The PDK used here is ASAP7 with modified .lib files: the timing, capacitance and power values were changed, while the .lef, .gds and wire RC files are unchanged. All results below are for the modified .lib, and differ from what the original PDK gives.

## config.mk

```make
export PLATFORM = asap7
export DESIGN_NAME = clk_div_multi
export DESIGN_NICKNAME = d
export VERILOG_FILES = /design/src/rtl/clk_div_pkg.sv /design/src/rtl/clk_div_chan.sv /design/src/rtl/clk_div_multi.sv
export SDC_FILE = /design/constraint.sdc
export NUM_CORES = 1
export LEC_CHECK = 0
export BUFFER_PORTS_ARGS = -buffer_cell BUFx2_ASAP7_75t_R
export CAP_MARGIN = 40
export CORE_MARGIN = 3
export CORE_UTILIZATION = 30
export CORNER = TC
export DETAILED_ROUTE_END_ITERATION = 7
export SLEW_MARGIN = 20
export SYNTH_ARGS = -nofsm -noshare
export SYNTH_HDL_FRONTEND = slang
export SYNTH_SLANG_ARGS = --single-unit
export TC_NLDM_LIB_FILES = /design/modified/asap7sc7p5t_AO_RVT_TT_nldm_211120.lib /design/modified/asap7sc7p5t_INVBUF_RVT_TT_nldm_220122.lib /design/modified/asap7sc7p5t_OA_RVT_TT_nldm_211120.lib /design/modified/asap7sc7p5t_SIMPLE_RVT_TT_nldm_211120.lib /design/modified/asap7sc7p5t_SEQ_RVT_TT_nldm_220123.lib
```

## constraint.sdc

```tcl
# times in ps, capacitances in fF
create_clock -name clk_in -period 554 [get_ports clk_in]
set_input_delay 0 -clock clk_in [delete_from_list [all_inputs] [get_ports clk_in]]
set_output_delay 0 -clock clk_in [all_outputs]
set_load 0.5 [all_outputs]
```

## src/rtl/clk_div_pkg.sv

```systemverilog
// Shared helpers for the multi-channel clock divider: channel-index width and range check.
package clk_div_pkg;

  localparam int MIN_CH_W = 1;

  function automatic int ch_width(input int num_ch);
    return (num_ch > 1) ? $clog2(num_ch) : MIN_CH_W;
  endfunction

  function automatic logic ch_in_range(input int unsigned ch, input int unsigned num_ch);
    return ch < num_ch;
  endfunction

endpackage

```

## src/rtl/clk_div_chan.sv

```systemverilog
// One divider channel: 50% duty clock plus rising-edge tick, registered outputs, no backpressure.
// Reloads from the shadow only at ctr=1 points (boundary, park, sync), so no runt phases.
module clk_div_chan #(
  parameter int CTR_W       = 16,
  parameter int DEFAULT_DIV = 1
) (
  input  logic             clk_in,
  input  logic             rst_n,
  input  logic             en,
  input  logic             sync,
  input  logic             wr,
  input  logic [CTR_W-1:0] val,
  output logic             clk_out,
  output logic             tick
);

  localparam logic [CTR_W-1:0] DEF = CTR_W'(DEFAULT_DIV);
  localparam logic [CTR_W-1:0] ONE = CTR_W'(1);

  logic [CTR_W-1:0] ctr_q, ctr_d;
  logic [CTR_W-1:0] active_q, active_d;
  logic [CTR_W-1:0] shadow_q, shadow_d;
  logic             pending_q, pending_d;
  logic             clk_q, clk_d;
  logic             tick_q, tick_d;

  always_comb begin
    ctr_d     = ctr_q;
    active_d  = active_q;
    shadow_d  = shadow_q;
    pending_d = pending_q;
    clk_d     = clk_q;
    tick_d    = 1'b0;

    if (sync || (en && (active_q == '0 || ctr_q == active_q))) begin
      ctr_d = ONE;
      if (pending_q) begin
        active_d  = shadow_q;
        pending_d = 1'b0;
      end
      if (sync || active_q == '0) begin
        clk_d = 1'b0;
      end else begin
        clk_d  = !clk_q;
        tick_d = !clk_q;
      end
    end else if (en) begin
      ctr_d = ctr_q + ONE;
    end

    // A write landing on a reload cycle stays pending for the next one.
    if (wr) begin
      shadow_d  = val;
      pending_d = 1'b1;
    end
  end

  always_ff @(posedge clk_in) begin
    if (!rst_n) begin
      ctr_q     <= ONE;
      active_q  <= DEF;
      shadow_q  <= DEF;
      pending_q <= 1'b0;
      clk_q     <= 1'b0;
      tick_q    <= 1'b0;
    end else begin
      ctr_q     <= ctr_d;
      active_q  <= active_d;
      shadow_q  <= shadow_d;
      pending_q <= pending_d;
      clk_q     <= clk_d;
      tick_q    <= tick_d;
    end
  end

  assign clk_out = clk_q;
  assign tick    = tick_q;

endmodule

```

## src/rtl/clk_div_multi.sv

```systemverilog
// NUM_CH programmable clock dividers sharing one half-period write port.
// Outputs are flop-driven; writes are always accepted, with no backpressure.
module clk_div_multi
  import clk_div_pkg::*;
#(
  parameter  int NUM_CH      = 2,
  parameter  int CTR_W       = 16,
  parameter  int DEFAULT_DIV = 1,
  localparam int CH_W        = ch_width(NUM_CH)
) (
  input  logic              clk_in,
  input  logic              rst_n,
  input  logic [NUM_CH-1:0] en,
  input  logic              sync,
  input  logic              div_wr,
  input  logic [CH_W-1:0]   div_ch,
  input  logic [CTR_W-1:0]  div_val,
  output logic [NUM_CH-1:0] clk_out,
  output logic [NUM_CH-1:0] tick
);

  for (genvar g = 0; g < NUM_CH; g++) begin : g_ch
    logic wr_sel;

    // Indices past NUM_CH select no channel and are dropped.
    assign wr_sel = div_wr && ch_in_range(32'(div_ch), NUM_CH) && (32'(div_ch) == g);

    clk_div_chan #(
      .CTR_W       (CTR_W),
      .DEFAULT_DIV (DEFAULT_DIV)
    ) u_chan (
      .clk_in  (clk_in),
      .rst_n   (rst_n),
      .en      (en[g]),
      .sync    (sync),
      .wr      (wr_sel),
      .val     (div_val),
      .clk_out (clk_out[g]),
      .tick    (tick[g])
    );
  end

endmodule

```

## asap7_excerpts/config.mk

```make
# From asap7/config.mk (excerpt)
# A value set with ?= is a default, which the design's own settings replace.
export DONT_USE_CELLS          = *x1p*_ASAP7* *xp*_ASAP7*
export DONT_USE_CELLS          += SDF* ICG*
export IO_PLACER_H             ?= M4
export IO_PLACER_V             ?= M5
export MIN_ROUTING_LAYER       ?= M2
export MIN_CLK_ROUTING_LAYER   ?= M4
export MAX_ROUTING_LAYER       ?= M7
```

## asap7_excerpts/tech.lef

```lef
# From asap7/lef/asap7_tech_1x_201209.lef (excerpt)
LAYER M2
  TYPE ROUTING ;
  DIRECTION HORIZONTAL ;
  WIDTH 0.018 ;
  PITCH 0.045 0.036 ;
END M2
LAYER M3
  TYPE ROUTING ;
  DIRECTION VERTICAL ;
  PITCH 0.036 ;
  WIDTH 0.018 ;
END M3
LAYER M4
  TYPE ROUTING ;
  DIRECTION HORIZONTAL ;
  PITCH 0.048 ;
  WIDTH 0.024 ;
END M4
LAYER M5
  TYPE ROUTING ;
  DIRECTION VERTICAL ;
  PITCH 0.048 ;
  WIDTH 0.024 ;
END M5
LAYER M6
  TYPE ROUTING ;
  DIRECTION HORIZONTAL ;
  PITCH 0.064 ;
  WIDTH 0.032 ;
END M6
LAYER M7
  TYPE ROUTING ;
  DIRECTION VERTICAL ;
  PITCH 0.064 ;
  WIDTH 0.032 ;
  TYPE ROUTING ;
  DIRECTION VERTICAL ;
END M7
# From asap7/lef/asap7sc7p5t_28_R_1x_220121a.lef (excerpt)
SITE asap7sc7p5t
  CLASS CORE ;
  SIZE 0.054 BY 0.270 ;
END asap7sc7p5t
```

## asap7_excerpts/setRC.tcl

```tcl
# From asap7/setRC.tcl (excerpt)
# kohm/um and fF/um, for estimates until the routed wires are extracted.
set_layer_rc -layer M2 -resistance 4.62311E-02 -capacitance 1.84542E-01
set_layer_rc -layer M3 -resistance 3.63251E-02 -capacitance 1.53955E-01
set_layer_rc -layer M4 -resistance 2.03083E-02 -capacitance 1.89434E-01
set_layer_rc -layer M5 -resistance 1.93005E-02 -capacitance 1.71593E-01
set_layer_rc -layer M6 -resistance 1.18619E-02 -capacitance 1.76146E-01
set_layer_rc -layer M7 -resistance 1.25311E-02 -capacitance 1.47030E-01
set_wire_rc -signal -resistance 3.23151E-02 -capacitance 1.73323E-01
set_wire_rc -clock -resistance 5.13971E-02 -capacitance 1.44549E-01
```

## asap7_excerpts/modified/cells.lib

```liberty
/* modified .lib: these are not the original PDK's values */
/* Excerpt of the modified library that the flow read. Cells: for some kinds of gate, the type with
   the most total area after synthesis of run 1. Some cells of the worst setup path after layout of
   run 1 are included. Delay tables are given for some arcs of that path, cut to the rows and
   columns near its slews and loads. Where several tables fit an arc's edges, the slowest sets its
   delay; tables that set no delay on this path are left out. Further tables are examples, with
   their first few index points only. Units and nominal conditions, the same in each file, are given
   once. Other cells, attributes and tables are omitted. */
/* /design/modified/asap7sc7p5t_AO_RVT_TT_nldm_211120.lib (modified) */
library (asap7sc7p5t_AO_RVT_TT_nldm_211120) {
  delay_model : table_lookup;
  capacitive_load_unit (1,ff);
  leakage_power_unit : "1pW";
  time_unit : "1ps";
  voltage_unit : "1V";
  nom_voltage : 0.7;
  lu_table_template (delay_template_7x7_x1) {
    variable_1 : input_net_transition;
    variable_2 : total_output_net_capacitance;
  }
  power_lut_template (power_template_7x7_x1) {
    variable_1 : input_transition_time;
    variable_2 : total_output_net_capacitance;
  }
  cell (AOI211x1_ASAP7_75t_R) {
    area : 0.17496;
    leakage_power () {
      value : 34.1502;
    }
    pin (Y) {
      direction : output;
      function : "(!A1 * !B * !C) + (!A2 * !B * !C)";
      timing () {
        related_pin : "A1";
        timing_sense : negative_unate;
        timing_type : combinational;
        cell_rise (delay_template_7x7_x1) {
          index_1 ("5, 10");
          index_2 ("0.72, 1.44, 2.88");
          values ( \
            "18.3334, 24.1243, 35.6418", \
            "20.1316, 25.9381, 37.4761" \
          );
        }
      }
      internal_power () {
        related_pin : "C";
        when : "(!A1 * !A2 * !B)";
        rise_power (power_template_7x7_x1) {
          index_1 ("5, 10");
          index_2 ("0.72, 1.44");
          values ( \
            "0.142421, 0.14429", \
            "0.138938, 0.140741" \
          );
        }
      }
    }
    pin (A1) {
      direction : input;
      capacitance : 0.829566;
    }
    pin (A2) {
      direction : input;
      capacitance : 0.914109;
    }
    pin (B) {
      direction : input;
      capacitance : 0.889479;
    }
    pin (C) {
      direction : input;
      capacitance : 0.973832;
    }
  }
}
/* /design/modified/asap7sc7p5t_INVBUF_RVT_TT_nldm_220122.lib (modified) */
library (asap7sc7p5t_INVBUF_RVT_TT_nldm_211120) {
  lu_table_template (delay_template_7x7_x1) {
    variable_1 : input_net_transition;
    variable_2 : total_output_net_capacitance;
  }
  cell (BUFx2_ASAP7_75t_R) {
    area : 0.0729;
    leakage_power () {
      value : 46.3848;
    }
    pin (Y) {
      direction : output;
      function : "A";
      timing () {
        related_pin : "A";
        timing_sense : positive_unate;
        timing_type : combinational;
        cell_rise (delay_template_7x7_x1) {
          index_1 ("5, 10, 20");
          index_2 ("1.44, 2.88");
          values ( \
            "18.1674, 21.7244", \
            "20.0745, 23.5567", \
            "23.5402, 27.0459" \
          );
        }
      }
    }
    pin (A) {
      direction : input;
      capacitance : 0.438109;
    }
  }
  cell (INVx1_ASAP7_75t_R) {
    area : 0.04374;
    leakage_power () {
      value : 22.5099;
    }
    pin (Y) {
      direction : output;
      function : "!A";
      timing () {
        related_pin : "A";
        timing_sense : negative_unate;
        timing_type : combinational;
        cell_rise (delay_template_7x7_x1) {
          index_1 ("5, 10");
          index_2 ("0.72, 1.44, 2.88");
          values ( \
            "10.0154, 14.2698, 22.5845", \
            "12.6141, 16.8431, 25.1037" \
          );
        }
      }
    }
    pin (A) {
      direction : input;
      capacitance : 0.595131;
    }
  }
}
/* /design/modified/asap7sc7p5t_OA_RVT_TT_nldm_211120.lib (modified) */
library (asap7sc7p5t_OA_RVT_TT_nldm_211120) {
  lu_table_template (delay_template_7x7_x1) {
    variable_1 : input_net_transition;
    variable_2 : total_output_net_capacitance;
  }
  cell (OA211x2_ASAP7_75t_R) {
    area : 0.11664;
    leakage_power () {
      value : 53.8716;
    }
    pin (Y) {
      direction : output;
      function : "(A1 * B * C) + (A2 * B * C)";
      timing () {
        related_pin : "A1";
        timing_sense : positive_unate;
        timing_type : combinational;
        cell_rise (delay_template_7x7_x1) {
          index_1 ("5, 10, 20");
          index_2 ("1.44, 2.88");
          values ( \
            "33.0825, 38.3474", \
            "34.8544, 40.1259", \
            "38.7466, 43.999" \
          );
        }
      }
    }
    pin (A1) {
      direction : input;
      capacitance : 0.351426;
    }
    pin (A2) {
      direction : input;
      capacitance : 0.372174;
    }
    pin (B) {
      direction : input;
      capacitance : 0.283545;
    }
    pin (C) {
      direction : input;
      capacitance : 0.291207;
    }
  }
}
/* /design/modified/asap7sc7p5t_SIMPLE_RVT_TT_nldm_211120.lib (modified) */
library (asap7sc7p5t_SIMPLE_RVT_TT_nldm_211120) {
  lu_table_template (delay_template_7x7_x1) {
    variable_1 : input_net_transition;
    variable_2 : total_output_net_capacitance;
  }
  power_lut_template (power_template_7x7_x1) {
    variable_1 : input_transition_time;
    variable_2 : total_output_net_capacitance;
  }
  cell (AND2x2_ASAP7_75t_R) {
    area : 0.08748;
    pin (Y) {
      direction : output;
      function : "(A * B)";
      timing () {
        related_pin : "B";
        timing_sense : positive_unate;
        timing_type : combinational;
        cell_rise (delay_template_7x7_x1) {
          index_1 ("10, 20, 40");
          index_2 ("1.44, 2.88, 5.76");
          values ( \
            "27.9859, 32.781, 41.1208", \
            "32.0398, 36.7996, 45.1641", \
            "38.8168, 43.693, 52.1538" \
          );
        }
      }
    }
    pin (A) {
      direction : input;
      capacitance : 0.473659;
    }
    pin (B) {
      direction : input;
      capacitance : 0.515796;
    }
  }
  cell (AND3x1_ASAP7_75t_R) {
    area : 0.08748;
    leakage_power () {
      value : 47.3572;
    }
    pin (Y) {
      direction : output;
      function : "(A * B * C)";
    }
    pin (A) {
      direction : input;
      capacitance : 0.57796;
    }
    pin (B) {
      direction : input;
      capacitance : 0.541955;
    }
    pin (C) {
      direction : input;
      capacitance : 0.541244;
    }
  }
  cell (NAND2x1_ASAP7_75t_R) {
    area : 0.08748;
    leakage_power () {
      value : 44.7054;
    }
    pin (Y) {
      direction : output;
      function : "(!A) + (!B)";
      timing () {
        related_pin : "A";
        timing_sense : negative_unate;
        timing_type : combinational;
        cell_rise (delay_template_7x7_x1) {
          index_1 ("5, 10");
          index_2 ("0.72, 1.44, 2.88");
          values ( \
            "16.292, 20.9458, 30.0228", \
            "18.9852, 23.7918, 32.8384" \
          );
        }
      }
    }
    pin (A) {
      direction : input;
      capacitance : 0.782245;
    }
    pin (B) {
      direction : input;
      capacitance : 0.782361;
    }
  }
  cell (NOR2x1_ASAP7_75t_R) {
    area : 0.08748;
    leakage_power () {
      value : 58.2646;
    }
    pin (Y) {
      direction : output;
      function : "(!A * !B)";
      timing () {
        related_pin : "A";
        timing_sense : negative_unate;
        timing_type : combinational;
        cell_rise (delay_template_7x7_x1) {
          index_1 ("5, 10");
          index_2 ("0.72, 1.44");
          values ( \
            "12.2499, 15.953", \
            "14.2345, 17.9669" \
          );
        }
      }
    }
    pin (A) {
      direction : input;
      capacitance : 0.991346;
    }
    pin (B) {
      direction : input;
      capacitance : 1.00701;
    }
  }
  cell (OR2x2_ASAP7_75t_R) {
    area : 0.08748;
    leakage_power () {
      value : 52.5651;
    }
    pin (Y) {
      direction : output;
      function : "(A) + (B)";
    }
    pin (A) {
      direction : input;
      capacitance : 0.3395;
    }
    pin (B) {
      direction : input;
      capacitance : 0.348912;
    }
  }
  cell (OR4x1_ASAP7_75t_R) {
    area : 0.10206;
    pin (Y) {
      direction : output;
      function : "(A) + (B) + (C) + (D)";
      timing () {
        related_pin : "D";
        timing_sense : positive_unate;
        timing_type : combinational;
        cell_fall (delay_template_7x7_x1) {
          index_1 ("20, 40, 80");
          index_2 ("1.44, 2.88, 5.76, 11.52");
          values ( \
            "72.4226, 83.374, 101.709, 134.427", \
            "78.0671, 88.9631, 107.293, 140.002", \
            "86.4072, 97.7352, 116.364, 149.366" \
          );
        }
      }
    }
    pin (A) {
      direction : input;
      capacitance : 0.399437;
    }
    pin (B) {
      direction : input;
      capacitance : 0.369743;
    }
    pin (C) {
      direction : input;
      capacitance : 0.367011;
    }
    pin (D) {
      direction : input;
      capacitance : 0.380045;
    }
  }
  cell (OR5x1_ASAP7_75t_R) {
    area : 0.11664;
    pin (Y) {
      direction : output;
      function : "(A) + (B) + (C) + (D) + (E)";
      timing () {
        related_pin : "E";
        timing_sense : positive_unate;
        timing_type : combinational;
        cell_fall (delay_template_7x7_x1) {
          index_1 ("10, 20");
          index_2 ("0.72, 1.44, 2.88");
          values ( \
            "77.24, 84.7447, 96.8393", \
            "80.3686, 87.8819, 99.9665" \
          );
        }
      }
    }
    pin (A) {
      direction : input;
      capacitance : 0.346163;
    }
    pin (B) {
      direction : input;
      capacitance : 0.314677;
    }
    pin (C) {
      direction : input;
      capacitance : 0.313564;
    }
    pin (D) {
      direction : input;
      capacitance : 0.313986;
    }
    pin (E) {
      direction : input;
      capacitance : 0.338982;
    }
  }
  cell (XNOR2x2_ASAP7_75t_R) {
    area : 0.16038;
    leakage_power () {
      value : 80.4226;
    }
    pin (Y) {
      direction : output;
      function : "(A * B) + (!A * !B)";
      internal_power () {
        related_pin : "B";
        when : "!A";
        rise_power (power_template_7x7_x1) {
          index_1 ("5, 10");
          index_2 ("1.44, 2.88");
          values ( \
            "0.323196, 0.328369", \
            "0.320583, 0.325542" \
          );
        }
      }
    }
    pin (A) {
      direction : input;
      capacitance : 0.729491;
    }
    pin (B) {
      direction : input;
      capacitance : 0.705261;
    }
  }
  cell (XOR2x2_ASAP7_75t_R) {
    area : 0.16038;
    pin (Y) {
      direction : output;
      function : "(A * !B) + (!A * B)";
      timing () {
        related_pin : "B";
        timing_sense : negative_unate;
        timing_type : combinational;
        when : "A";
        cell_rise (delay_template_7x7_x1) {
          index_1 ("20, 40, 80");
          index_2 ("1.44, 2.88, 5.76");
          values ( \
            "66.4213, 73.0919, 84.5481", \
            "76.7636, 83.55, 94.9988", \
            "91.5228, 98.1897, 109.63" \
          );
        }
      }
    }
    pin (A) {
      direction : input;
      capacitance : 0.690628;
    }
    pin (B) {
      direction : input;
      capacitance : 0.729023;
    }
  }
}
/* /design/modified/asap7sc7p5t_SEQ_RVT_TT_nldm_220123.lib (modified) */
library (asap7sc7p5t_SEQ_RVT_TT_nldm_220123) {
  lu_table_template (delay_template_7x7) {
    variable_1 : input_net_transition;
    variable_2 : total_output_net_capacitance;
  }
  power_lut_template (passive_power_template_7x1) {
    variable_1 : input_transition_time;
  }
  cell (DFFHQNx1_ASAP7_75t_R) {
    area : 0.2916;
    leakage_power () {
      value : 107.976;
    }
    pin (QN) {
      direction : output;
      function : "IQN";
      timing () {
        related_pin : "CLK";
        timing_sense : non_unate;
        timing_type : rising_edge;
        cell_fall (delay_template_7x7) {
          index_1 ("20, 40");
          index_2 ("2.88, 5.76");
          values ( \
            "65.8729, 78.6756", \
            "71.6696, 84.4744" \
          );
        }
      }
    }
    pin (CLK) {
      direction : input;
      capacitance : 0.318073;
      internal_power () {
        when : "(!D * !QN)";
        fall_power (passive_power_template_7x1) {
          index_1 ("5, 10");
          values ( \
            "0.384471, 0.382171" \
          );
        }
      }
    }
    pin (D) {
      direction : input;
      capacitance : 0.374411;
    }
    ff (IQN,IQNN) {
      clocked_on : "CLK";
      next_state : "!D";
    }
  }
}
```

Results with the modified .lib:
# --- Word-level counts from Yosys, hierarchy flattened ---
# Cells that the tools add are included.
totals:
  reg_bits: 102
  inputBits: 23
  output_inout_bits: 4
  wordCells: 46
op_classes:
  n_addsub: 2
  n_eq_ne: 2
  muxes: 6
  n_bitwise: 2
  reduce_logical: 22
ops:
  columns: ["op", "n"]
  rows:
  - ["16-bit by 1-bit adder with 16-bit output (second input constant)", 2]
  - ["16-bit equality test", 2]
  - ["16-bit zero test", 2]
  - ["2-bit AND reduction", 4]
  - ["1-bit logical OR", 6]
  - ["1-bit two-way mux", 6]
  - ["1-bit logical AND", 4]
  - ["2-bit nonzero test", 2]
  - ["2-bit OR reduction", 2]
  - ["1-bit zero test", 2]
  - ["1-bit NOT", 2]

# --- Logic depth before layout (Yosys ltp) ---
# Gate-level depths: netlist of run 1.
logic_depth:
  ltp_word: 6
  mapped_depth: 8
  mapped_depth_nobuf: 6

# --- By module ---
# A second synthesis of run 1 with hierarchy kept.
unflattened:
  hier_cells: 475
  area_unflattened_um2: 69.138
by_module_without_submodules:
  columns: ["module", "n_inst", "cells_per_inst", "area_per_inst_um2", "seq_area_each_um2"]
  rows:
  - ["clk_div_chan", 2, 236, 34.423, 14.872]
  - ["clk_div_multi", 1, 3, 0.292, 0.000]

# --- Worst setup path before layout of run 1 ---
# Ideal clock, no wire load.
synth_timing:
  kind: "flip-flop to flip-flop"
  start: "register g_ch[1].u_chan.ctr_q[3]"
  end: "register g_ch[1].u_chan.ctr_q[14]"
  setup_ps: 20.7
  t_arrival_ps: 477.1
  t_required_ps: 533.3
  path_slack_ps: 56.2
  path_stages_with_launch: 7
  path_buffers: 0
  synth_period_minus_slack_ps: 497.8
  cell_sequence: "DFFHQNx1 -> OR3x1 -> OR5x1 -> OR4x1 -> OR4x1 -> XOR2x2 -> AND2x2"
synth_between:
  elab_chain_len: 5
  word_cells_on_any_way: 6
  cone_classes: "add/sub (1); eq/ne (1); reduce/logical (4)"
synth_rtl:
  columns: ["element", "line_no", "rtl"]
  rows:
  - ["start: declaration", "clk_div_chan.sv:20", "logic [CTR_W-1:0] ctr_q, ctr_d;"]
  - ["start signal: assignment", "clk_div_chan.sv:67", "ctr_q <= ctr_d;"]
  - ["branches (longest 5 deep; another with 16-bit by 1-bit adder with 16-bit output)", null, null]
# Several ways; the timed one is not identified.
# A chain may end at the register's enable or synchronous reset.

# --- Worst setup path after layout of run 1 ---
# Same ends and word-level chain as after synthesis.

# --- Use of the excerpt's cells after synthesis of run 1 ---
synth_cell_usage:
  columns: ["cell_type", "n", "area_um2"]
  rows:
  - ["DFFHQNx1", 102, 29.743]
  - ["XNOR2x2", 35, 5.613]
  - ["AOI211x1", 31, 5.424]
  - ["NAND2x1", 58, 5.074]
  - ["BUFx2", 64, 4.666]
  - ["OA211x2", 32, 3.732]
  - ["AND3x1", 41, 3.587]
  - ["OR2x2", 13, 1.137]
  - ["INVx1", 15, 0.656]
  - ["XOR2x2", 4, 0.642]
  - ["OR4x1", 6, 0.612]
  - ["AND2x2", 6, 0.525]
  - ["NOR2x1", 4, 0.350]
  - ["OR5x1", 3, 0.350]
  - ["types not in the excerpt (11)", 68, 7.275]
  - ["all cells", 482, 69.386]

# --- Worst setup path after layout of run 1, arc by arc ---
# With extracted wires. A load is pins plus wire; the timer also models wire resistance, so a delay can differ from the table's value at that load.
layout_launch:
  kind: "flip-flop to flip-flop"
  launch_clk_at_ps: 66.3
layout_path_arcs:
  columns: ["cell_type", "arc", "edge_in_out", "wire_delay_in_ps", "in_slew_ps", "output_load_fF", "arc_delay_ps"]
  rows:
  - ["DFFHQNx1", "CLK -> QN", "rise -> fall", 0.0, 24.9, 3.04, 67.9]
  - ["OR3x1", "A -> Y", "fall -> fall", 0.2, 37.5, 0.51, 55.4]
  - ["OR5x1", "E -> Y", "fall -> fall", 0.1, 18.2, 1.43, 87.1]
  - ["OR4x1", "C -> Y", "fall -> fall", 0.2, 36.2, 2.93, 87.9]
  - ["OR4x1", "D -> Y", "fall -> fall", 0.2, 49.6, 2.92, 91.2]
  - ["XOR2x2", "B -> Y", "fall -> rise", 0.2, 49.6, 0.66, 76.6]
  - ["AND2x2", "B -> Y", "rise -> rise", 0.1, 17.4, 0.51, 27.9]
layout_capture:
  t_arrival_ps: 561.3
  t_required_ps: 607.3
  path_slack_ps: 46.0

Results with the modified .lib:
==> flow_summary.toml, run 1 <==
[status]
status = "finished clean"

[pwr]
clkPwrFrac_pct = 31.6
pwr-share-comb_pct = 17.3
seq_power_share_pct = 51.1
netSwitchingPower_uw = 94.96
power_density_mw_per_mm2 = 4193
p_total_uw = 317.6
switching_share_pct = 29.90
p_leak_uw = 0.02638
vdd_drop_max_mv = 1.086
p_int_uw = 222.6

[yosys]
syn_nets = 505
synth_top_area_share_pct = 42.87
seq_area_frac_synth_pct = 42.87
syn_avg_cell_area_um2 = 0.1440
syn_inst = 482
ys_ff_latch = 102
netlist_area_um2 = 69.39
ys_warn_count = 1
yosys-top-cells-area = "DFFHQNx1 (43%), XNOR2x2 (8.1%), AOI211x1 (7.8%), NAND2x1 (7.3%), BUFx2 (6.7%)"
yosysTopAreaCell = "DFFHQNx1"
synth_cell_types = 25

[clocking]
cts_sinks = 102
path_clk_slew_ps = 27
cts_made_buffers = 9
htreeDepth = 3
cts_tree = "done"
cts_root_buf = "BUFx4"
cts_setup_buffers = 0
cts_hold_buf = 36
cts_resized = 0
clock_path_buffers = 2
clock_latency_ps = 67

[min_path]
worstHoldPathType = "in2reg"
min_delay_worst_endpoint = "g_ch[0].u_chan.shadow_q[1]$_SDFFE_PN0P_"
worstHoldPathCells = 3
holdCritStartpoint = "div_wr"

[cells_and_area]
drive_above_1_share_pct = 35.90
diodes = 0
nets = 525
fin_area_um2 = 75.73
final_common_cell = "DFFHQNx1"
final_cell_mix = "DFFHQNx1 (102), BUFx2 (63), NAND2x1 (58)"
syn2layout_area_growth_pct = 9.141

[place]
hpwl_um = 906.9
gp_congestion = 0.5280
place_area_um2 = 70.54
port_buffers = 26

[sta]
setup_viol = 0
fin_skew_ps = 4.635
min_period_ps = 508.0
hold_violations = 0
rsz0062_at_grt = "no"
slew_viol_final = 0
max_freq_ghz = 1.969
min_period_over_period_pct = 91.69
max_slew_margin_pct = 49.30
worstMarginPinSlew_ps = 162.3
whs_ps = 4.586
finalSetupTns_ps = 0

[global_routing]
grt-busiest-layer = "M2"
m4_usage_pct = 1.031
gr-total-overflow = 0
grt_pass1_vias = 3925
use_m3_pct = 5.579
grt_use_total_pct = 3.300
grt_pass1_wl_um = 1985
grt_max_degree = 42
grt_use_m2_pct = 8.255

[die]
die_h_um = 21.21
die_w_um = 21.21
coreArea_um2 = 225.3
num_rows = 55
io-pin-count = 27
die_area_um2 = 449.8
initial_core_util_pct = 30.79

[worst_setup_path]
rrSetupSlack_ps = 46
crit_fanout = 5
critPathArrivalTime_ps = 561
r2r_start = "g_ch[1].u_chan.ctr_q[3]$_SDFFE_PP0P_"
critPathRequiredTime_ps = 607
cp-end-kind = "register"
reg2regPathDepth = 6
worst_r2r_endpoint = "g_ch[1].u_chan.ctr_q[14]$_SDFFE_PP0P_"
start_kind = "register"
path_class = "reg2reg"

[drt]
drc_errors = 0
avgViaCountPerCell = 6.828
finalWirelength_um = 1218
ant_nets = 0
avgRoutedWirePerCell_um = 1.974
firstDrtPassIters = 3
vias = 4213
drt_iter0_drc = 84

[job]
maxCapViolCount = 0
-- cells by family (layout without fill, tap and decap cells) --
family	after synthesis	after routing	synth area share, %
AND/OR/NAND/NOR	173	173	22.90
XOR/XNOR	40	40	9.267
buffers and inverters	79	104	7.670
AO/OA/AOI/OAI	88	88	17.29
flip-flops	102	102	42.87
-- power groups by stage --
stage          logic (µW)  registers [µW]  clock network (µW)
6_report             54.9             162                 100
5_1_grt              58.6             163                 108
4_1_cts              54.1             162                 102
3_5_place_dp         50.2             168                   0
3_3_place_gp         49.3             169                   0
2_1_floorplan        46.9             167                   0
-- flip-flops by register name (all words and copies together), names as in the netlist --
register	count
g_ch.u_chan.active_q	32
g_ch.u_chan.clk_out	2
g_ch.u_chan.ctr_q	32
g_ch.u_chan.pending_q	2
g_ch.u_chan.shadow_q	32
g_ch.u_chan.tick	2
-- stage by stage --
step | setup slack (ps) | std cells | util (%)
after CTS | 49.40 | 613 | 33.26
final | 46.02 | 617 | 33.61
after global placement | 59.21 | 559 | 31.19
after global routing | 37.30 | 617 | 33.61
after floorplan | 56.21 | 482 | -
after detailed placement | 49.40 | 561 | 31.30
-- cell usage after synthesis --
| cell | number |
|---|---|
| AO22x1 | 2 |
| INVx1 | 15 |
| DFFHQNx1 | 102 |
| AO21x1 | 9 |
| OR2x2 | 13 |
| XOR2x2 | 4 |
| AND5x1 | 10 |
| AOI211x1 | 31 |
| NAND2x1 | 58 |
| AO211x2 | 1 |
| OA211x2 | 32 |
| AND3x1 | 41 |
| OR5x1 | 3 |
| OA21x2 | 1 |
| AND4x1 | 20 |
| NOR2x1 | 4 |
| OR4x1 | 6 |
| OR3x1 | 12 |
| AND2x2 | 6 |
| AOI21x1 | 6 |
| XNOR2x1 | 1 |
| BUFx2 | 64 |
| XNOR2x2 | 35 |
| OAI21x1 | 4 |
| AO221x1 | 2 |
-- cell type report --
class	count	area [µm²]
repair buffers	73	6.007
clock inverters	4	0.3208
well taps	110	3.208
fillers	1008	149.6
multi-input cells	301	34.32
inverters	15	0.6707
flip-flops and latches	102	29.74
clock buffers	12	1.458
-- metal layers --
metal | wire length (µm) | up-vias
M7 | 0 | -
M6 | 0 | 0
M5 | 32 | 0
M4 | 74 | 17
M3 | 526 | 133
M2 | 585 | 2352
M1 | - | 1711
-- critical path: stages, from the launching register on --
cell	delay, ps
DFFHQNx1	68
OR3x1	55
OR5x1	87
OR4x1	88
OR4x1	91
XOR2x2	77
AND2x2	28
-- worst max path at each step --
stage | startpoint | endpoint | slack [ps]
global route | g_ch[1].u_chan.ctr_q[3]$_SDFFE_PP0P_ | g_ch[1].u_chan.ctr_q[14]$_SDFFE_PP0P_ | 37
CTS | g_ch[1].u_chan.ctr_q[3]$_SDFFE_PP0P_ | g_ch[1].u_chan.ctr_q[14]$_SDFFE_PP0P_ | 49
finish | g_ch[1].u_chan.ctr_q[3]$_SDFFE_PP0P_ | g_ch[1].u_chan.ctr_q[14]$_SDFFE_PP0P_ | 46
detailed placement | g_ch[1].u_chan.ctr_q[3]$_SDFFE_PP0P_ | g_ch[1].u_chan.ctr_q[14]$_SDFFE_PP0P_ | 49
global placement | g_ch[1].u_chan.ctr_q[3]$_SDFFE_PP0P_ | g_ch[1].u_chan.ctr_q[14]$_SDFFE_PP0P_ | 59
floorplan | g_ch[1].u_chan.ctr_q[3]$_SDFFE_PP0P_ | g_ch[1].u_chan.ctr_q[14]$_SDFFE_PP0P_ | 56
Power figures use the tool's default switching activity.
==> run 2: changes to the inputs <==
Settings changed: SYNTH_HIERARCHICAL set to 1, SYNTH_MINIMUM_KEEP_SIZE set to 0.
Results with the modified .lib:
==> run 2 against run 1 <==
  * Sequential power about the same
  * Routed wire length increased by 1.7%
  * Count of clock-buffer cells in the layout decreased by 1
  * Register-to-register slack improved by 7 ps
  * Synthesized cell count decreased by 1.5%
  * Hold slack improved by 2.9 ps
  * Die area decreased by 0.26%
  * Sequential share of layout area increased by 0.59 points
  * Clock skew about the same
  * Critical path depth unchanged
  * Largest power group unchanged
  * Highest routed layer unchanged
==> flow_summary.toml, run 2 <==
[status]
status = "finished clean"

[sta]
min_period_over_period_pct = 90.42
whs_ps = 7.457
slew_viol_final = 0
setup_viol = 0
hold_violations = 0
min_period_ps = 500.9
max_slew_margin_pct = 40.53
max_freq_ghz = 1.996
rsz0062_at_grt = "no"
fin_skew_ps = 4.619
setup_ws_ps = 53.05
worstMarginPinSlew_ps = 190.3
finalSetupTns_ps = 0

[die]
coreArea_um2 = 224.5
num_rows = 55
die_h_um = 21.18
die_w_um = 21.18
die_area_um2 = 448.6
initial_core_util_pct = 30.79
io-pin-count = 27

[clocking]
cts_root_buf = "BUFx4"
clock_path_buffers = 2
cts_resized = 0
htreeDepth = 3
cts_tree = "done"
cts_setup_buffers = 0
cts_made_buffers = 9
clock_latency_ps = 67
cts_hold_buf = 34
path_clk_slew_ps = 26
cts_sinks = 102

[worst_setup_path]
endpoint = "g_ch[1].u_chan/ctr_q[14]$_SDFFE_PP0P_"
crit_fanout = 6
reg2regPathDepth = 6
cp_num_cells = 6
critPathRequiredTime_ps = 610
critPathTopFamily = "simple AND/OR/NAND/NOR gates"
r2r_start = "g_ch[1].u_chan/ctr_q[4]$_SDFFE_PP0P_"
crit_path_top_delay_cell = "OR5x1"
start_kind = "register"
crit_path_frequent_cell = "OR5x1"
cp_cell_sequence = "OR3x1, OR5x1, OR5x1, OR4x1, NAND2x1, AND4x2"
cp_num_buf_inv = 0
cp-end-kind = "register"
worst_r2r_endpoint = "g_ch[1].u_chan/ctr_q[14]$_SDFFE_PP0P_"
path_class = "reg2reg"
crit_path_max_incr_delay_ps = 104
crit_path_start = "g_ch[1].u_chan/ctr_q[4]$_SDFFE_PP0P_"
rrSetupSlack_ps = 53
critPathArrivalTime_ps = 557

[cells_and_area]
drive_above_1_share_pct = 35.67
fin_area_um2 = 74.61
seq_area_um2 = 29.74
top_regs = "g_ch.u_chan/active_q x32, g_ch.u_chan/ctr_q x32, g_ch.u_chan/shadow_q x32"
diodes = 0
nets = 517
syn2layout_area_growth_pct = 7.909
final_cell_mix = "DFFHQNx1 (102), BUFx2 (60), NAND2x1 (52)"
final_common_cell = "DFFHQNx1"
multi_input_area_um2 = 34.41
n_fill_cell = 1014

[yosys]
synth_top_area_share_pct = 43.02
synth-main-ff-cell = "DFFHQNx1"
synth_common_cells = "DFFHQNx1 (102), BUFx2 (58), NAND2x1 (52), XOR2x2 (32)"
syn_inst = 475
syn_nets = 498
netlist_area_um2 = 69.14
ys_warn_count = 34
yosys-top-cells-area = "DFFHQNx1 (43%), AOI211x1 (7.6%), XOR2x2 (7.4%), NAND2x1 (6.6%), BUFx2 (6.1%)"
seq_area_frac_synth_pct = 43.02
yosysTopAreaCell = "DFFHQNx1"
synth_most_common_cell = "DFFHQNx1"
ys_ff_latch = 102
synth_cell_types = 26
async_flop_share_pct = 0
syn_avg_cell_area_um2 = 0.1456

[global_routing]
gr-total-overflow = 0
grt_pass1_vias = 3912
grt_pass1_wl_um = 1992
grt_max_degree = 59
grt_use_total_pct = 3.379
m4_usage_pct = 1.222
grt_use_m2_pct = 7.996
use_m3_pct = 5.969
grt-busiest-layer = "M2"

[drt]
drt_iter0_drc = 57
avgRoutedWirePerCell_um = 2.034
avgViaCountPerCell = 6.778
finalWirelength_um = 1239
vias = 4128
drc_errors = 0
firstDrtPassIters = 3
ant_nets = 0

[job]
maxCapViolCount = 0

[min_path]
worstHoldPathType = "in2reg"

[pwr]
pwr-share-comb_pct = 18.9
power_density_mw_per_mm2 = 4256
netSwitchingPower_uw = 99.00
p_int_uw = 218.5
p_leak_uw = 0.02550
vdd_drop_max_mv = 1.058
seq_power_share_pct = 51.8
switching_share_pct = 31.18
clkPwrFrac_pct = 29.2

[place]
port_buffers = 26
place_area_um2 = 70.54
gp_congestion = 0.5367
dp_slack_ps = 52.57
hpwl_um = 914.1
==> run 2: worst min path at each step <==
stage	slack [ps]	cells after the start	startpoint	endpoint
2_1_floorplan	29	2	sync	g_ch[0].u_chan/tick$_SDFF_PN0_
3_3_place_gp	45	2	div_val[1]	g_ch[1].u_chan/shadow_q[1]$_SDFFE_PN0P_
3_5_place_dp	46	2	div_val[1]	g_ch[0].u_chan/shadow_q[1]$_SDFFE_PN0P_
4_1_cts	4	4	div_val[6]	g_ch[0].u_chan/shadow_q[6]$_SDFFE_PN0P_
5_1_grt	0.3	4	div_val[6]	g_ch[1].u_chan/shadow_q[6]$_SDFFE_PN0P_
6_report	7	4	div_val[6]	g_ch[0].u_chan/shadow_q[6]$_SDFFE_PN0P_
==> run 2: power by group through the flow <==
| stage | Combinational, µW | Sequential [µW] | Clock [µW] |
|---|---|---|---|
| final | 60.2 | 165 | 92.9 |
| after global placement | 56.2 | 171 | 0 |
| after floorplan | 51.4 | 169 | 0 |
| after detailed placement | 56.9 | 171 | 0 |
| after CTS | 60.5 | 165 | 94.9 |
| after global routing | 64.2 | 165 | 102 |
==> run 2: layer usage <==
layer	share of wire (%)	vias to the layer above	routed length, µm
M6	0	0	0
M2	45	2287	558
M1	-	1686	-
M5	3.0	0	37
M4	7.7	17	95
M3	44	138	547
M7	0	-	0
==> run 2: stage by stage <==
stage	power, µW	std cells	util [%]
after floorplan	220.4	475	-
after global placement	227.0	559	31.42
after detailed placement	227.7	559	31.42
after CTS	320.1	609	33.23
after global routing	331.2	609	33.23
final	317.5	609	33.23
==> run 2: kinds of logic after synthesis <==
kind of cell,Yosys count,share of synthesized area [%]
XOR/XNOR,44,10.25
AO/OA/AOI/OAI,88,16.83
buffers and inverters,73,7.212
AND/OR/NAND/NOR,168,22.69
flip-flops,102,43.02
==> run 2: layout make-up <==
cell class | count | area share (%)
multi-input combinational | 300 | 46.12
clock inverter | 5 | 0.5081
tap | 110 | 4.299
timing repair buffer | 68 | 6.801
sequential | 102 | 39.87
inverter | 13 | 0.7817
clock buffer | 11 | 1.622
==> run 2: tightest hold or removal path, stage by stage <==
cell	delay (ps)
BUFx2	16
BUFx2	18
BUFx2	19
OA211x2	37
==> run 3: changes to the inputs <==
Settings changed: REMOVE_ABC_BUFFERS set to 1.
Results with the modified .lib:
==> run 3 against run 2 <==
  * Clock power grew 0.9%
  * Clock skew fell by 0.37 ps
  * Highest routed layer unchanged
  * Critical path type unchanged
  * Global-route usage decreased by 0.21 points
  * Critical endpoint unchanged
  * Final area grew 0.12%
  * Combinational power down 1%
==> flow_summary.toml, run 3 (synthesis gave the netlist of run 2 again) <==
[clocking]
clock_path_buffers = 2
cts_tree = "done"
cts_made_buffers = 9
htreeDepth = 3
cts_root_buf = "BUFx4"
path_clk_slew_ps = 25
cts_setup_buffers = 0
clock_latency_ps = 66
cts_sinks = 102

[global_routing]
use_m3_pct = 5.423
grt-busiest-layer = "M2"
grt_max_degree = 59
grt_use_total_pct = 3.173
grt_pass1_vias = 3845
grt_pass1_wl_um = 1904
gr-total-overflow = 0
m4_usage_pct = 0.9398
grt_use_m2_pct = 7.798

[die]
die_h_um = 21.18
io-pin-count = 27
initial_core_util_pct = 30.79
die_area_um2 = 448.6
coreArea_um2 = 224.5
num_rows = 55
die_w_um = 21.18

[worst_setup_path]
critPathRequiredTime_ps = 605
path_class = "reg2reg"
crit_fanout = 6
cp_cell_sequence = "OR3x1, OR5x1, OR5x1, OR4x1, NAND2x1, AND4x2"
crit_path_max_incr_delay_ps = 105
cp-end-kind = "register"
start_kind = "register"
crit_path_top_delay_cell = "OR5x1"
critPathArrivalTime_ps = 551
rrSetupSlack_ps = 54
crit_path_frequent_cell = "OR5x1"

[cells_and_area]
syn2layout_area_growth_pct = 8.035
drive_above_1_share_pct = 35.67
nets = 517
final_cell_mix = "DFFHQNx1 (102), BUFx2 (62), NAND2x1 (52)"
n_fill_cell = 987
top_regs = "g_ch.u_chan/active_q x32, g_ch.u_chan/ctr_q x32, g_ch.u_chan/shadow_q x32"
fin_area_um2 = 74.69
final_common_cell = "DFFHQNx1"
diodes = 0

[job]
maxCapViolCount = 0

[drt]
ant_nets = 0
vias = 4177
finalWirelength_um = 1196
avgRoutedWirePerCell_um = 1.964
drt_iter0_drc = 90
drc_errors = 0
avgViaCountPerCell = 6.859
firstDrtPassIters = 3

[status]
status = "finished clean"

[sta]
rsz0062_at_grt = "no"
min_period_over_period_pct = 90.21
fin_skew_ps = 4.252
finalSetupTns_ps = 0
setup_viol = 0
max_slew_margin_pct = 36.39
max_freq_ghz = 2.001
hold_violations = 0
min_period_ps = 499.7
worstMarginPinSlew_ps = 203.5
slew_viol_final = 0

[pwr]
power_density_mw_per_mm2 = 4256
vdd_drop_max_mv = 1.006
p_leak_uw = 0.02554

[place]
port_buffers = 26
hpwl_um = 874.3
place_area_um2 = 70.60
gp_congestion = 0.5322

[min_path]
worstHoldPathType = "in2reg"
==> run 3: cell count changes in the layout (fill, tap and decap cells not counted), sizes merged <==
cell	previous run	this run
BUF	79	82
INV	18	15
==> run 3: final timing paths <==
path / depth (start not counted) / end / start
max: 6 / g_ch[1].u_chan/ctr_q[14]$_SDFFE_PP0P_ / g_ch[1].u_chan/ctr_q[4]$_SDFFE_PP0P_
min reg2reg: 1 / g_ch[1].u_chan/tick$_SDFF_PN0_ / g_ch[1].u_chan/clk_out$_SDFFE_PN0P_
min: 4 / g_ch[0].u_chan/shadow_q[14]$_SDFFE_PN0P_ / div_val[14]
max reg2reg: 6 / g_ch[1].u_chan/ctr_q[14]$_SDFFE_PP0P_ / g_ch[1].u_chan/ctr_q[4]$_SDFFE_PP0P_
==> run 3: worst max-delay path, delay by kind of cell (launching register included) <==
kind          cells  cell delay [ps]
flops             1               68
simple gates      6              416
==> run 3: per-layer routing <==
| layer | wire length, µm | vias up |
|---|---|---|
| M1 | - | 1685 |
| M2 | 559 | 2327 |
| M3 | 522 | 136 |
| M4 | 74 | 29 |
| M5 | 39 | 0 |
| M6 | 0 | 0 |
| M7 | 0 | - |
==> run 3: timing repair <==
action / CTS / global route
hold buffers: 34 / 0
resized for setup: 0 / 0
endpoints found under the hold margin: 36 / 0
==> run 3: power by group <==
| group | switching [µW] | internal [µW] | total (µW) |
|---|---|---|---|
| combinational | 32.0 | 27.5 | 59.5 |
| clock | 53.6 | 40.2 | 93.7 |
| sequential | 8.95 | 156 | 165 |
==> run 3: cell type report <==
cell class | count | area, µm² | share of cell area, %
tap | 110 | 3.208 | 4.294
sequential | 102 | 29.74 | 39.82
timing repair buffer | 68 | 5.132 | 6.871
multi-input combinational | 300 | 34.41 | 46.07
inverter | 13 | 0.5832 | 0.7808
clock buffer | 14 | 1.502 | 2.011
clock inverter | 2 | 0.1166 | 0.1562
==> run 3: stage by stage <==
stage,power (µW),utilization [%],setup slack [ps],instances,hold slack [ps]
final,317.9,33.27,54.26,609,8.085
after global routing,331.2,33.27,42.07,609,3.687
after CTS,320.1,33.27,56.09,609,6.298
after detailed placement,227.0,31.44,59.45,559,45.61
after global placement,226.5,31.44,65.92,559,45.39
after floorplan,212.3,-,52.12,415,4.895
